===== config.mk =====
export PLATFORM = asap7
export DESIGN_NAME = pc_gen_ras
export DESIGN_NICKNAME = d
export VERILOG_FILES = /design/src/rtl/pc_pkg.sv /design/src/rtl/ras_stack.sv /design/src/rtl/pc_gen_ras.sv
export SDC_FILE = /design/constraint.sdc
export NUM_CORES = 1
export LEC_CHECK = 0
export ABC_AREA = 0
export ABC_CLOCK_PERIOD_IN_PS = 399
export BUFFER_PORTS_ARGS = -buffer_cell BUFx4_ASAP7_75t_R
export CORE_ASPECT_RATIO = 2
export CORE_MARGIN = 0.75
export CORE_UTILIZATION = 60
export CORNER = TC
export CTS_CLUSTER_DIAMETER = 8
export DETAILED_ROUTE_END_ITERATION = 6
export PLACE_DENSITY = 0.84
export SYNTH_ARGS = -nofsm -noshare
export SYNTH_HDL_FRONTEND = slang
export SYNTH_SLANG_ARGS = --single-unit

===== constraint.sdc =====
# times in ps, capacitances in fF
create_clock -name i_clk -period 399 [get_ports i_clk]
set_clock_uncertainty 10 [all_clocks]
set_input_delay 59.85 -clock i_clk [delete_from_list [all_inputs] [get_ports i_clk]]
set_output_delay 59.85 -clock i_clk [all_outputs]
set_load 1 [all_outputs]

===== src/rtl/pc_pkg.sv =====
// Shared types and default constants for the fetch-PC generator.
package pc_pkg;

    // Fetch sequencer states
    typedef enum logic [1:0] {
        PC_BOOT = 2'd0,
        PC_RUN  = 2'd1,
        PC_HALT = 2'd2
    } pc_state_e;

    // Defaults for the sequential step and the reset vector
    localparam int unsigned PC_INST_BYTES = 4;
    localparam logic [63:0] PC_RESET_VEC  = '0;

endpackage


===== src/rtl/ras_stack.sv =====
// Circular return-address stack. When full, a push overwrites the oldest entry.
// A push and a pop in the same cycle replace the top entry in place.
module ras_stack #(
    parameter int XLEN      = 32,
    parameter int RAS_DEPTH = 4,
    localparam int PTR_W    = $clog2(RAS_DEPTH),
    localparam int CNT_W    = PTR_W + 1
) (
    input  logic             i_clk,
    input  logic             i_rst_n,
    input  logic             i_clear,
    input  logic             i_push,
    input  logic             i_pop,
    input  logic [XLEN-1:0]  i_push_data,
    output logic [XLEN-1:0]  o_top,
    output logic             o_empty,
    output logic [CNT_W-1:0] o_count
);

    logic [XLEN-1:0]  mem [RAS_DEPTH];
    logic [PTR_W-1:0] top_ptr;
    logic [CNT_W-1:0] count;
    logic             pop_ok;
    logic [PTR_W-1:0] push_ptr;

    // A pop on an empty stack is ignored; push and pop together rewrite the top slot.
    assign pop_ok   = i_pop && (count != '0);
    assign push_ptr = pop_ok ? top_ptr : top_ptr + PTR_W'(1);

    // Top pointer and saturating occupancy count
    always_ff @(posedge i_clk or negedge i_rst_n) begin
        if (!i_rst_n) begin
            top_ptr <= '0;
            count   <= '0;
        end else if (i_clear) begin
            count <= '0;
        end else if (i_push && !pop_ok) begin
            top_ptr <= top_ptr + PTR_W'(1);
            if (count != CNT_W'(RAS_DEPTH))
                count <= count + CNT_W'(1);
        end else if (pop_ok && !i_push) begin
            top_ptr <= top_ptr - PTR_W'(1);
            count   <= count - CNT_W'(1);
        end
    end

    // Link-address storage; contents are only meaningful below the count
    always_ff @(posedge i_clk) begin
        if (i_push && !i_clear)
            mem[push_ptr] <= i_push_data;
    end

    assign o_top   = mem[top_ptr];
    assign o_empty = (count == '0);
    assign o_count = count;

endmodule


===== src/rtl/pc_gen_ras.sv =====
// Fetch-PC generator: boot/run/halt sequencing, mispredict flush, BTB redirect
// and return-address-stack prediction, all feeding one registered PC.
module pc_gen_ras
    import pc_pkg::*;
#(
    parameter int              XLEN       = 32,
    parameter logic [XLEN-1:0] RESET_VEC  = XLEN'(PC_RESET_VEC),
    parameter int              RAS_DEPTH  = 4,
    parameter int unsigned     INST_BYTES = PC_INST_BYTES,
    localparam int             CNT_W      = $clog2(RAS_DEPTH) + 1
) (
    input  logic             i_clk,
    input  logic             i_rst_n,
    input  logic             i_en_pc,
    input  logic             i_flush_valid,
    input  logic [XLEN-1:0]  i_flush_pc,
    input  logic             i_pred_taken,
    input  logic [XLEN-1:0]  i_pred_target,
    input  logic             i_is_call,
    input  logic             i_is_ret,
    input  logic             i_halt,
    output logic [XLEN-1:0]  o_pc,
    output logic             o_valid,
    output logic             o_ras_hit,
    output logic [CNT_W-1:0] o_ras_count
);

    pc_state_e       state, state_nxt;
    logic [XLEN-1:0] pc_q, pc_nxt, seq_pc, ras_top;
    logic            ras_push, ras_pop, ras_clear, ras_empty, ras_hit;
    logic            advance;

    assign seq_pc  = pc_q + XLEN'(INST_BYTES);
    assign advance = (state == PC_RUN) && i_en_pc;

    // Next state and next PC: flush, then hold, then RAS, then BTB, then sequential
    always_comb begin
        state_nxt = state;
        pc_nxt    = pc_q;
        ras_push  = 1'b0;
        ras_pop   = 1'b0;
        ras_clear = 1'b0;
        ras_hit   = 1'b0;
        if (i_flush_valid) begin
            pc_nxt    = i_flush_pc;
            ras_clear = 1'b1;
            state_nxt = PC_RUN;
        end else begin
            case (state)
                PC_BOOT: state_nxt = PC_RUN;
                PC_RUN:  if (i_halt) state_nxt = PC_HALT;
                PC_HALT: state_nxt = PC_HALT;
                default: state_nxt = PC_BOOT;
            endcase
            if (advance) begin
                ras_push = i_is_call;
                if (i_is_ret && !ras_empty) begin
                    pc_nxt  = ras_top;
                    ras_pop = 1'b1;
                    ras_hit = 1'b1;
                end else if (i_pred_taken) begin
                    pc_nxt = i_pred_target;
                end else begin
                    pc_nxt = seq_pc;
                end
            end
        end
    end

    // State and PC registers
    always_ff @(posedge i_clk or negedge i_rst_n) begin
        if (!i_rst_n) begin
            state <= PC_BOOT;
            pc_q  <= RESET_VEC;
        end else begin
            state <= state_nxt;
            pc_q  <= pc_nxt;
        end
    end

    ras_stack #(
        .XLEN      (XLEN),
        .RAS_DEPTH (RAS_DEPTH)
    ) u_ras (
        .i_clk       (i_clk),
        .i_rst_n     (i_rst_n),
        .i_clear     (ras_clear),
        .i_push      (ras_push),
        .i_pop       (ras_pop),
        .i_push_data (seq_pc),
        .o_top       (ras_top),
        .o_empty     (ras_empty),
        .o_count     (o_ras_count)
    );

    assign o_pc      = pc_q;
    assign o_valid   = (state == PC_RUN);
    assign o_ras_hit = ras_hit;

endmodule


===== asap7_excerpts/config.mk =====
# From asap7/config.mk (excerpt)
# A value set with ?= is a default, which the design's own settings replace.
export DONT_USE_CELLS          = *x1p*_ASAP7* *xp*_ASAP7*
export DONT_USE_CELLS          += SDF* ICG*
export PLACE_DENSITY ?= 0.60
export MIN_ROUTING_LAYER       ?= M2
export MIN_CLK_ROUTING_LAYER   ?= M4
export MAX_ROUTING_LAYER       ?= M7

===== asap7_excerpts/tech.lef =====
# From asap7/lef/asap7_tech_1x_201209.lef (excerpt)
LAYER M2
  TYPE ROUTING ;
  DIRECTION HORIZONTAL ;
  WIDTH 0.018 ;
  PITCH 0.045 0.036 ;
END M2
LAYER M3
  TYPE ROUTING ;
  DIRECTION VERTICAL ;
  PITCH 0.036 ;
  WIDTH 0.018 ;
END M3
LAYER M4
  TYPE ROUTING ;
  DIRECTION HORIZONTAL ;
  PITCH 0.048 ;
  WIDTH 0.024 ;
END M4
LAYER M5
  TYPE ROUTING ;
  DIRECTION VERTICAL ;
  PITCH 0.048 ;
  WIDTH 0.024 ;
END M5
LAYER M6
  TYPE ROUTING ;
  DIRECTION HORIZONTAL ;
  PITCH 0.064 ;
  WIDTH 0.032 ;
END M6
LAYER M7
  TYPE ROUTING ;
  DIRECTION VERTICAL ;
  PITCH 0.064 ;
  WIDTH 0.032 ;
  TYPE ROUTING ;
  DIRECTION VERTICAL ;
END M7
# From asap7/lef/asap7sc7p5t_28_R_1x_220121a.lef (excerpt)
SITE asap7sc7p5t
  CLASS CORE ;
  SIZE 0.054 BY 0.270 ;
END asap7sc7p5t

===== asap7_excerpts/setRC.tcl =====
# From asap7/setRC.tcl (excerpt)
# kohm/um and fF/um, for estimates until the routed wires are extracted.
set_layer_rc -layer M2 -resistance 4.62311E-02 -capacitance 1.84542E-01
set_layer_rc -layer M3 -resistance 3.63251E-02 -capacitance 1.53955E-01
set_layer_rc -layer M4 -resistance 2.03083E-02 -capacitance 1.89434E-01
set_layer_rc -layer M5 -resistance 1.93005E-02 -capacitance 1.71593E-01
set_layer_rc -layer M6 -resistance 1.18619E-02 -capacitance 1.76146E-01
set_layer_rc -layer M7 -resistance 1.25311E-02 -capacitance 1.47030E-01
set_wire_rc -signal -resistance 3.23151E-02 -capacitance 1.73323E-01
set_wire_rc -clock -resistance 5.13971E-02 -capacitance 1.44549E-01

===== asap7_excerpts/cells.lib =====
/* Parts of the Liberty data used for synthesis and timing (excerpt, values as in the source).
   Cells: for some kinds of gate, the type with the most total area after synthesis (run 1). Some
   cells of the worst setup path after synthesis (run 1) are included. Delay tables are given for
   some arcs of that path. Where several tables fit an arc's edges, the slowest sets its delay;
   tables that set no delay on this path are left out. Further tables are examples, with their first
   few index points only. Units and nominal conditions, the same in each file, are given once. Other
   cells, attributes and tables are omitted. */
/* asap7/lib/NLDM/asap7sc7p5t_AO_RVT_TT_nldm_211120.lib.gz */
library (asap7sc7p5t_AO_RVT_TT_nldm_211120) {
  delay_model : table_lookup;
  capacitive_load_unit (1,ff);
  leakage_power_unit : "1pW";
  time_unit : "1ps";
  voltage_unit : "1V";
  input_threshold_pct_fall : 50;
  input_threshold_pct_rise : 50;
  nom_temperature : 25;
  nom_voltage : 0.7;
  output_threshold_pct_fall : 50;
  output_threshold_pct_rise : 50;
  slew_lower_threshold_pct_fall : 10;
  slew_lower_threshold_pct_rise : 10;
  slew_upper_threshold_pct_fall : 90;
  slew_upper_threshold_pct_rise : 90;
  operating_conditions (PVT_0P7V_25C) {
    process : 1;
    temperature : 25;
    voltage : 0.7;
  }
  power_lut_template (power_template_7x7_x1) {
    variable_1 : input_transition_time;
    variable_2 : total_output_net_capacitance;
  }
  cell (AO21x1_ASAP7_75t_R) {
    area : 0.08748;
    leakage_power () {
      value : 121.333;
    }
    pin (Y) {
      direction : output;
      function : "(A1 * A2) + (B)";
      internal_power () {
        related_pin : "B";
        when : "(!A1 * !A2)";
        rise_power (power_template_7x7_x1) {
          index_1 ("5, 10");
          index_2 ("0.72, 1.44");
          values ( \
            "0.101072, 0.105126", \
            "0.096912, 0.100737" \
          );
        }
      }
    }
    pin (A1) {
      direction : input;
      capacitance : 0.556025;
    }
    pin (A2) {
      direction : input;
      capacitance : 0.57002;
    }
    pin (B) {
      direction : input;
      capacitance : 0.570737;
    }
  }
}
/* asap7/lib/NLDM/asap7sc7p5t_OA_RVT_TT_nldm_211120.lib.gz */
library (asap7sc7p5t_OA_RVT_TT_nldm_211120) {
  cell (OA21x2_ASAP7_75t_R) {
    area : 0.10206;
    leakage_power () {
      value : 177.822;
    }
    pin (Y) {
      direction : output;
      function : "(A1 * B) + (A2 * B)";
    }
    pin (A1) {
      direction : input;
      capacitance : 0.554684;
    }
    pin (A2) {
      direction : input;
      capacitance : 0.584891;
    }
    pin (B) {
      direction : input;
      capacitance : 0.572654;
    }
  }
}
/* asap7/lib/NLDM/asap7sc7p5t_SEQ_RVT_TT_nldm_220123.lib */
library (asap7sc7p5t_SEQ_RVT_TT_nldm_220123) {
  power_lut_template (passive_power_template_7x1) {
    variable_1 : input_transition_time;
  }
  cell (DFFHQNx1_ASAP7_75t_R) {
    area : 0.2916;
    leakage_power () {
      value : 229.737;
    }
    pin (QN) {
      direction : output;
      function : "IQN";
    }
    pin (CLK) {
      direction : input;
      capacitance : 0.474736;
      internal_power () {
        when : "(!D * !QN)";
        fall_power (passive_power_template_7x1) {
          index_1 ("5, 10");
          values ( \
            "0.573837, 0.570405" \
          );
        }
      }
    }
    pin (D) {
      direction : input;
      capacitance : 0.558822;
    }
    ff (IQN,IQNN) {
      clocked_on : "CLK";
      next_state : "!D";
    }
  }
}
/* asap7/lib/NLDM/asap7sc7p5t_SIMPLE_RVT_TT_nldm_211120.lib.gz */
library (asap7sc7p5t_SIMPLE_RVT_TT_nldm_211120) {
  lu_table_template (delay_template_7x7_x1) {
    variable_1 : input_net_transition;
    variable_2 : total_output_net_capacitance;
  }
  cell (AND3x1_ASAP7_75t_R) {
    area : 0.08748;
    pin (Y) {
      direction : output;
      function : "(A * B * C)";
      timing () {
        related_pin : "C";
        timing_sense : positive_unate;
        timing_type : combinational;
        cell_fall (delay_template_7x7_x1) {
          index_1 ("5, 10, 20, 40, 80, 160, 320");
          index_2 ("0.72, 1.44, 2.88, 5.76, 11.52, 23.04, 46.08");
          values ( \
            "15.2217, 17.9227, 22.8361, 32.3047, 51.0386, 88.4037, 163.031", \
            "17.0598, 19.7513, 24.6789, 34.1354, 52.8242, 90.1979, 164.866", \
            "20.4921, 23.1757, 28.1149, 37.596, 56.3429, 93.7186, 168.351", \
            "25.9776, 28.7748, 33.8401, 43.3522, 62.1222, 99.5001, 174.129", \
            "33.5416, 36.483, 41.5734, 51.1135, 69.9449, 107.366, 182.001", \
            "43.6568, 46.8735, 52.1871, 61.8455, 80.6515, 118.115, 192.813", \
            "57.1916, 60.8755, 66.6782, 76.5294, 95.3139, 132.64, 207.373" \
          );
        }
      }
    }
    pin (A) {
      direction : input;
      capacitance : 0.589755;
    }
    pin (B) {
      direction : input;
      capacitance : 0.553015;
    }
    pin (C) {
      direction : input;
      capacitance : 0.55229;
    }
  }
  cell (NAND2x1_ASAP7_75t_R) {
    area : 0.08748;
    leakage_power () {
      value : 91.2355;
    }
    pin (Y) {
      direction : output;
      function : "(!A) + (!B)";
      timing () {
        related_pin : "B";
        timing_sense : negative_unate;
        timing_type : combinational;
        cell_rise (delay_template_7x7_x1) {
          index_1 ("5, 10, 20, 40, 80, 160, 320");
          index_2 ("0.72, 1.44, 2.88, 5.76, 11.52, 23.04, 46.08");
          values ( \
            "8.419, 11.4826, 17.3441, 28.825, 51.5979, 97.0323, 187.847", \
            "10.162, 13.1686, 19.0423, 30.5922, 53.3917, 98.8044, 189.635", \
            "13.3084, 16.7799, 22.6515, 34.1504, 57.0868, 102.469, 193.251", \
            "17.7759, 22.5123, 29.8862, 41.8162, 64.6018, 110.272, 200.694", \
            "24.1527, 30.6965, 40.686, 55.8825, 79.3889, 124.63, 215.237", \
            "33.4962, 42.2914, 56.0224, 77.1194, 108.249, 155.287, 246.146", \
            "47.5216, 58.9688, 78.0247, 106.629, 149.89, 212.137, 307.112" \
          );
        }
      }
    }
    pin (A) {
      direction : input;
      capacitance : 0.990183;
    }
    pin (B) {
      direction : input;
      capacitance : 0.990331;
    }
  }
  cell (XNOR2x2_ASAP7_75t_R) {
    area : 0.16038;
    pin (Y) {
      direction : output;
      function : "(A * B) + (!A * !B)";
      timing () {
        related_pin : "B";
        timing_sense : negative_unate;
        timing_type : combinational;
        when : "!A";
        cell_fall (delay_template_7x7_x1) {
          index_1 ("5, 10, 20, 40, 80, 160, 320");
          index_2 ("1.44, 2.88, 5.76, 11.52, 23.04, 46.08, 92.16");
          values ( \
            "34.1295, 37.7838, 43.7251, 54.0229, 73.1925, 110.789, 185.707", \
            "35.6131, 39.2336, 45.1802, 55.4651, 74.6497, 112.252, 187.178", \
            "38.2382, 41.883, 47.8217, 58.1077, 77.2829, 114.908, 189.825", \
            "42.1618, 45.8018, 51.7357, 62.0223, 81.1895, 118.785, 193.701", \
            "47.7911, 51.4048, 57.3205, 67.564, 86.7248, 124.338, 199.27", \
            "55.7011, 59.3283, 65.2642, 75.5284, 94.6766, 132.29, 207.137", \
            "66.5066, 70.1011, 76.0546, 86.3914, 105.582, 143.169, 218.006" \
          );
        }
      }
    }
    pin (A) {
      direction : input;
      capacitance : 0.972655;
    }
    pin (B) {
      direction : input;
      capacitance : 0.940348;
    }
  }
}

; ---- The excerpt's cells in the synthesized netlist (run 1)
[synth_cells_by_type]
columns = cell, n, total_area_um2
row1 = DFFHQNx1, 128, 37.325
row2 = AO21x1, 163, 14.259
row3 = NAND2x1, 102, 8.923
row4 = OA21x2, 71, 7.246
row5 = XNOR2x2, 23, 3.689
row6 = AND3x1, 7, 0.612
row7 = types not in the excerpt (30), 527, 57.956
row8 = total, 1021, 130.010

; ---- Worst setup path after synthesis (run 1), arc by arc
; OpenSTA, ideal clock, no wires.
[synth_launch]
path_kind = reg2reg
launch_clock_arrival_ps = 0.0
[synth_path_arcs]
columns = cell, arc, edge_in_out, input_transition_ps, fanout, load_fF, cell_delay_ps
row1 = DFFASRHQNx1, CLK to QN, rise to fall, 0.0, 6, 4.49, 73.0
row2 = NAND2x1, A to Y, fall to rise, 48.4, 3, 2.08, 30.6
row3 = OA21x2, A2 to Y, rise to rise, 33.5, 1, 0.53, 26.3
row4 = BUFx2, A to Y, rise to rise, 8.9, 8, 5.07, 26.5
row5 = XNOR2x2, B to Y, rise to fall, 26.0, 2, 1.08, 38.5
row6 = AND3x1, C to Y, fall to fall, 10.8, 2, 1.16, 19.0
row7 = BUFx3, A to Y, fall to fall, 11.1, 10, 5.36, 24.2
row8 = BUFx2, A to Y, fall to fall, 16.6, 10, 6.36, 31.8
row9 = NAND2x1, B to Y, fall to rise, 25.7, 1, 0.57, 13.8
row10 = OA21x2, B to Y, rise to rise, 20.4, 1, 0.56, 23.1
[synth_capture]
arrival_time_ps = 306.8
t_required_ps = 371.1
slack_ps = 64.3

==> results of run 1 <==
[critical path, stage by stage, from the launching register on]
cell	delay, ps
DFFASRHQNx1	66
NAND2x1	27
OA21x2	43
BUFx12f	32
AND2x4	29
BUFx4	27
[cells in the final DEF, fill, tap and decap left out, types with 10 or more instances in the layout]
cell and instances:
BUFx2 23, XNOR2x2 23, INVx1 92, AOI21x1 10, AND2x2 70, DFFASRHQNx1 39, BUFx10 18, TIEHIx1 39
OA211x2 57, NAND2x1 102, OR3x1 44, OR2x2 16, OAI21x1 12, DFFHQNx1 128, AO21x1 162, AO222x2 11
BUFx4 109, BUFx3 24, OA21x2 71, OR4x1 13, NOR2x1 46
[logic make-up (layout without fill, tap and decap cells)]
group	after synthesis	after routing	share of synthesized area, %
buffers and inverters	170	283	7.682
XOR/XNOR	28	28	3.499
other	1	39	0.03364
AO/OA/AOI/OAI	347	347	27.62
AND/OR/NAND/NOR	308	308	21.08
flip-flops	167	167	40.08
[area by class of cell]
cell class | count | area, um2
Multi-Input combinational cell | 683 | 67.94
Clock buffer | 24 | 4.782
Tap cell | 152 | 4.432
Clock inverter | 5 | 0.4374
Inverter | 94 | 4.141
Timing Repair Buffer | 160 | 15.92
Tie cell | 39 | 1.706
Sequential cell | 167 | 52.11
Fill cell | 1113 | 61.28
[flip-flops by register name (all words and copies together) (netlist names)]
register       flops
o_pc              32
state              2
u_ras.mem        128
u_ras.o_count      3
u_ras.top_ptr      2
[path summary, 6_finish.rpt]
kind,to,startpoint,cells past startpoint
max,o_ras_hit,u_ras.o_count[0]$_DFFE_PN0P_,5
max reg2reg,u_ras.mem[3][16]$_DFFE_PP_,o_pc[3]$_DFFE_PN0P_,7
max in group asynchronous,o_pc[1]$_DFFE_PN0P_,i_rst_n,5
min,o_pc[20]$_DFFE_PN0P_,i_flush_pc[20],3
min reg2reg,u_ras.mem[3][15]$_DFFE_PP_,u_ras.mem[3][15]$_DFFE_PP_,2
min in group asynchronous,o_pc[31]$_DFFE_PN0P_,i_rst_n,4
[metal layers]
layer  GRT usage, %  up-vias  wire length, um
M1                -     3704                -
M5            7.323        0              229
M6                0        0                0
M3            36.84      719             1934
M4            3.027      138              297
M2            27.72     5358              890
M7                0        -                0
[through the flow]
step                hold WS, ps  total power, uW  utilization (%)  instance area [um2]  setup WS (ps)
finish                    9.234             2361            71.20                151.5          13.75
floorplan                 28.69             1781                -                131.7          64.27
CTS                       1.910             2355            71.10                151.3         0.6291
detailed placement        54.51             1920            67.89                144.4          46.82
global route              4.375             2426            71.20                151.5          3.824
global placement          54.35             1908            67.89                144.4          54.07
[power by group through the flow]
stage	clock network [uW]	registers, uW	logic [uW]
global placement	0	996	912
finish	441	984	936
detailed placement	0	998	922
global route	457	994	976
CTS	441	983	930
floorplan	0	982	799
[what timing repair did]
item	4_1_cts	5_1_grt
hold endpoints to repair	53	2
setup buffers	2	0
hold buffers	18	2
gates resized for setup	2	1
endpoints found under the setup margin	1	1
==> key figures, run 1 <==
Status
  • Outcome: finished, final reports clean

Route
  • WL per Instance: 2.531 um
  • Pre-antenna DRT Iters: 4
  • Drt drc: 0
  • Via density per instance: 7.492
  • Drt total wl: between 3 and 4 mm
  • Initial DRC count: 214
  • Vias: around 9900
  • Post-route ant nets: 0

Clock tree
  • CTS buffer count: 17
  • Clock Pin Slew Worst Setup and Hold Paths: around 15 ps
  • CTS tree: built
  • Max Root-Sink Buffers: 2
  • Root Driver: BUFx4
  • Clock Sinks: 167
  • H-tree Lvls: 4
  • Clk Latency, worst-skew pair: 88 ps

STA
  • Final Hold Vio Count: 0
  • Actual slew at the worst max-slew pin: around 160 ps
  • Final worst-path cycle share: 96.55%
  • Worst rel slew slack: 49.49%
  • Final Setup Violations: 0
  • Period minus WS final: 385.3 ps
  • TNS Setup: 0 ps
  • Final slew viol count: 0
  • RSZ-0062 raised after global routing: no
  • Fmax: 2596 MHz

Pwr
  • Worst vdd ir: 8.728 mV
  • Power per Cell Area: around 16000 nW/um2
  • Switching share of power: 32.04%
  • P_leak: 0.1275 uW
  • Clock share of power: 18.7%
  • Psw: 756.6 uW
  • Int Power: about 1600 uW
  • Sequential share of power: 41.7%
  • Combinational power share: between 30 and 40%

GRT
  • Vias in the first global route: 9333
  • GRT Overall Usage: between 15 and 20%
  • First-pass GRT wire length: around 5 mm
  • Pin count of the biggest net entering global routing: 118
  • Grt ovf: 0

Placement
  • GP Congestion: approximately 0.65
  • Dpl cells: about 1300
  • Number of port buffers: around 110
  • DPL Wire Length: roughly 2.4 mm

Logic synthesis
  • Post-synthesis async set-or-reset flop share: 23.35%
  • Commonest register cell after synthesis: DFFHQNx1
  • Syn avg cell area: 0.1273 um2
  • Register bit total from synthesis: approximately 170
  • Mapped Area: between 100 and 150 um2
  • Cells taking the most area after synthesis: DFFHQNx1 29%, DFFASRHQNx1 11%, AO21x1 11%
  • Post-synth cell types: 36
  • Cells after synthesis: 1021
  • Yosys top cell area share: 28.71%
  • Commonest cells post-synth: 163 x AO21x1, 128 x DFFHQNx1, 102 x NAND2x1
  • Ys Warns: 1
  • Count leader, synth: AO21x1
  • Largest area contributor in the netlist: DFFHQNx1
  • Sequential area share after synthesis: between 40% and 50%

Setup path
  • Setup crit start kind: flip-flop
  • Crit end category: output port
  • WS Path Type: reg -> out
  • Required time worst endpoint: 329 ps
  • CP arrival: about 320 ps
  • Critical path peak fanout: 29
  • R2r setup slk: 33 ps

Cells and area
  • Post-Layout Cell Count: around 1300
  • Synth-to-layout area growth: 16.51%
  • NumNets Final: 1234
  • Share of layout cells above drive strength 1: 38.05%
  • ANT cells: 0

Floorplanning
  • Die Ht: 22.32 um
  • Initial core utilization: roughly 61%
  • Row cnt: 76
  • Total die area: 265.7 um2
  • Die width: around 12 um
  • Area of the core: 212.8 um2
  • I/O Pins: 109

Run
  • Maximum Capacitance Violations: 0

Min path
  • Type of the most critical hold path: in -> reg
(Power assumes the default switching activity.)
==> run 2: changes to the inputs <==
--- a/config.mk
+++ b/config.mk
@@ -14,7 +14,9 @@
 export CORNER = TC
 export CTS_CLUSTER_DIAMETER = 8
 export DETAILED_ROUTE_END_ITERATION = 6
-export PLACE_DENSITY = 0.84
+export PLACE_DENSITY = 0.83
 export SYNTH_ARGS = -nofsm -noshare
 export SYNTH_HDL_FRONTEND = slang
+export SYNTH_HIERARCHICAL = 1
+export SYNTH_MINIMUM_KEEP_SIZE = 0
 export SYNTH_SLANG_ARGS = --single-unit
==> run 2 against run 1 <==
Net effect:
- via count up 13%
- synthesized cell count up 7.4%
- sequential share of layout area down 3.3 points
- register-to-register slack worse by 16 ps
- clock power up 44%
- fmax up 0.80%
- flip-flop and latch count unchanged
- combinational power up 10%
- non-clock buffer count up 14
- sequential power down 3.0%
- worst setup slack better by 3.0 ps
- first-iteration DRC count up 44%
- critical path type is now reg -> reg
- critical endpoint is now u_ras/mem[2][27]$_DFFE_PP_
- highest routed layer unchanged
==> key figures, run 2 <==
Cells and area
  • Max reg flops: 128
  • Most frequent cells in the layout: 136 x AO21x1, 128 x DFFHQNx1, 108 x BUFx4, 107 x NAND2x1
  • Share of layout cells above drive strength 1: 39.31%
  • Synth-to-layout area growth: 17.38%
  • ANT cells: 0
  • Multi-input gate area: 79.27 um2
  • Most flops, register: u_ras/mem
  • Register area: 52.11 um2
  • NumNets Final: about 1300
  • Fill cell count: 1204
  • Commonest non-fill, non-tap cell in the layout: AO21x1

Logic synthesis
  • Ys Warns: 33
  • Post-synthesis async set-or-reset flop share: 23.35%
  • Count leader, synth: AO21x1
  • Largest area contributor in the netlist: DFFHQNx1
  • Register bit total from synthesis: between 150 and 200
  • Yosys top cell area share: 26.13%
  • Commonest register cell after synthesis: DFFHQNx1
  • Post-synth cell types: 46
  • Mapped Area: roughly 140 um2
  • Commonest cells post-synth: 139 x AO21x1, 128 x DFFHQNx1, 108 x NAND2x1
  • Cells after synthesis: ~1100
  • Cells taking the most area after synthesis: DFFHQNx1 26%, DFFASRHQNx1 10%, AO21x1 8.5%
  • Syn avg cell area: 0.1302 um2
  • Sequential area share after synthesis: a little over a third

Pwr
  • Worst vdd ir: 10.37 mV
  • Psw: 827.3 uW
  • Total power: 2620 uW
  • P_leak: 0.1447 uW
  • Int Power: 1792 uW
  • Power per Cell Area: 15620 nW/um2
  • Sequential share of power: 36.4%
  • Clock share of power: 24.3%
  • Switching share of power: 31.58%
  • Combinational power share: just under 40%

Clock tree
  • Hold buffer count at cts: 5
  • Clock Pin Slew Worst Setup and Hold Paths: 13 ps
  • CTS tree: built
  • H-tree Lvls: 4
  • Setup repair bufs after CTS: 0
  • CTS buffer count: 17
  • Clock Sinks: 167
  • Root Driver: BUFx8
  • Max Root-Sink Buffers: 2
  • Clk Latency, worst-skew pair: 81 ps
  • Post-CTS sizing: 0

STA
  • Final Setup Violations: 0
  • Fin Hold WS: 2.001 ps
  • Final worst-path cycle share: 95.79%
  • Final Hold Vio Count: 0
  • RSZ-0062 raised after global routing: no
  • Final slew viol count: 0
  • Worst rel slew slack: 57.65%
  • Actual slew at the worst max-slew pin: about 140 ps
  • Period minus WS final: 382.2 ps
  • Final setup slack of the worst path: 16.79 ps
  • Fmax: 2616 MHz

Run
  • Maximum Capacitance Violations: 0

Status
  • Outcome: finished, final reports clean

Placement
  • GP Congestion: around 0.63
  • DPL Wire Length: around 2.5 mm
  • Post-Place Worst Slack: around 19 ps
  • Number of port buffers: 108

Route
  • WL per Instance: 2.595 um
  • Via density per instance: 7.929
  • Initial DRC count: 308
  • Drt drc: 0
  • Vias: 11210
  • Pre-antenna DRT Iters: 4
  • Drt total wl: 3.669 mm
  • Post-route ant nets: 0

Setup path
  • WS Path Type: reg -> reg
  • Worst path slowest cell: DFFASRHQNx1
  • CP arrival: 443 ps
  • Critical Path Max Stage Delay: 71 ps
  • Crit end category: flip-flop
  • CP startpoint: u_ras/o_count[2]$_DFFE_PN0P_
  • Required time worst endpoint: 459 ps
  • Reg2reg start: u_ras/o_count[2]$_DFFE_PN0P_
  • Worst path cell trace: NAND3x2 > INVx3 > INVx2 > AND2x4 > AND2x4 > NAND2x2 > OR4x2 > BUFx3 > AND3x1 > AO21x1
  • Cell repeated most along the worst path: AND2x4
  • Setup crit start kind: flip-flop
  • Critical path peak fanout: 32

Floorplanning
  • I/O Pins: 109
  • Row cnt: 80
  • Total die area: 289.4 um2
  • Die width: 12.41 um
  • Area of the core: roughly 230 um2
  • Initial core utilization: around 61%
  • Die Ht: 23.32 um

Min path
  • Worst hold start: i_flush_pc[4]
  • Type of the most critical hold path: in -> reg

GRT
  • First-pass GRT wire length: 5.581 mm
  • Pin count of the biggest net entering global routing: 72
  • Grt ovf: 0
  • GRT Overall Usage: 15.70%
  • Vias in the first global route: approximately 11000
## run 2: changes by cell type after synthesis, sizes merged, moves of 10 or more
cell   delta
AND2     -36
AND3     +42
AO21     -25
AO222    -11
BUF      +10
OA21     +13
OAI21    +29
OR2      +26
OR3      -22
XNOR2    -11
## run 2: power by group through the flow
| stage | registers, uW | clock network [uW] | logic, uW |
|---|---|---|---|
| 6_report | 954 | 636 | 1030 |
| 3_5_place_dp | 965 | 0 | 1010 |
| 5_1_grt | 962 | 651 | 1070 |
| 2_1_floorplan | 952 | 0 | 864 |
| 4_1_cts | 953 | 635 | 1020 |
| 3_3_place_gp | 963 | 0 | 1000 |
## run 2: cell type report
type                    instances  share of cell area, %
clock buffers                  26                  4.608
clock inverters                 6                 0.2782
inverters                      88                  2.348
multi-input cells             754                  47.27
flip-flops and latches        167                  31.08
well taps                     160                  2.782
tie cells                      39                  1.017
repair buffers                174                  10.62
## run 2: metrics by stage
step	util, %	setup TNS, ps	instance area, um2	std cells
global placement	67.81	0	159.0	1375
finish	71.52	0	167.7	1414
global route	71.52	0	167.7	1414
CTS	71.46	0	167.5	1412
detailed placement	67.81	0	159.0	1375
floorplan	-	-3463	146.8	1134
## run 2: worst max-delay path: cells and delay by family (launching register included)
family	cells	cell delay, ps
AND/OR/NAND/NOR	6	185
buffers and inverters	3	67
flip-flops	1	71
AO/OA/AOI/OAI	1	23
## run 2: cell families after synthesis
family / Yosys count / synth area share (%)
simple gates: 345 / 22.21
other cells: 2 / 0.06124
buf+inv: 174 / 8.981
fa+ha+maj: 1 / 0.1429
compound gates: 391 / 30.22
flops: 167 / 36.48
xor+xnor: 17 / 1.909
## run 2: routing by layer
metal,up-vias,GRT usage (%),wire [um]
M3,914,36.85,2073
M6,0,0,0
M1,4048,-,-
M4,123,3.363,379
M5,0,4.030,120
M2,6126,31.15,1096
M7,-,0,0
## run 2: path summary, 6_finish.rpt
kind	endpoint	slack [ps]	cells after the start
worst max register to register	u_ras/mem[2][27]$_DFFE_PP_	17	10
worst min-delay path	o_pc[4]$_DFFE_PN0P_	2	3
min in group asynchronous	o_pc[16]$_DFFE_PN0P_	20	3
worst max-delay path	u_ras/mem[2][27]$_DFFE_PP_	17	10
max in group asynchronous	o_pc[28]$_DFFE_PN0P_	282	4
worst min register to register	u_ras/mem[1][4]$_DFFE_PP_	55	2
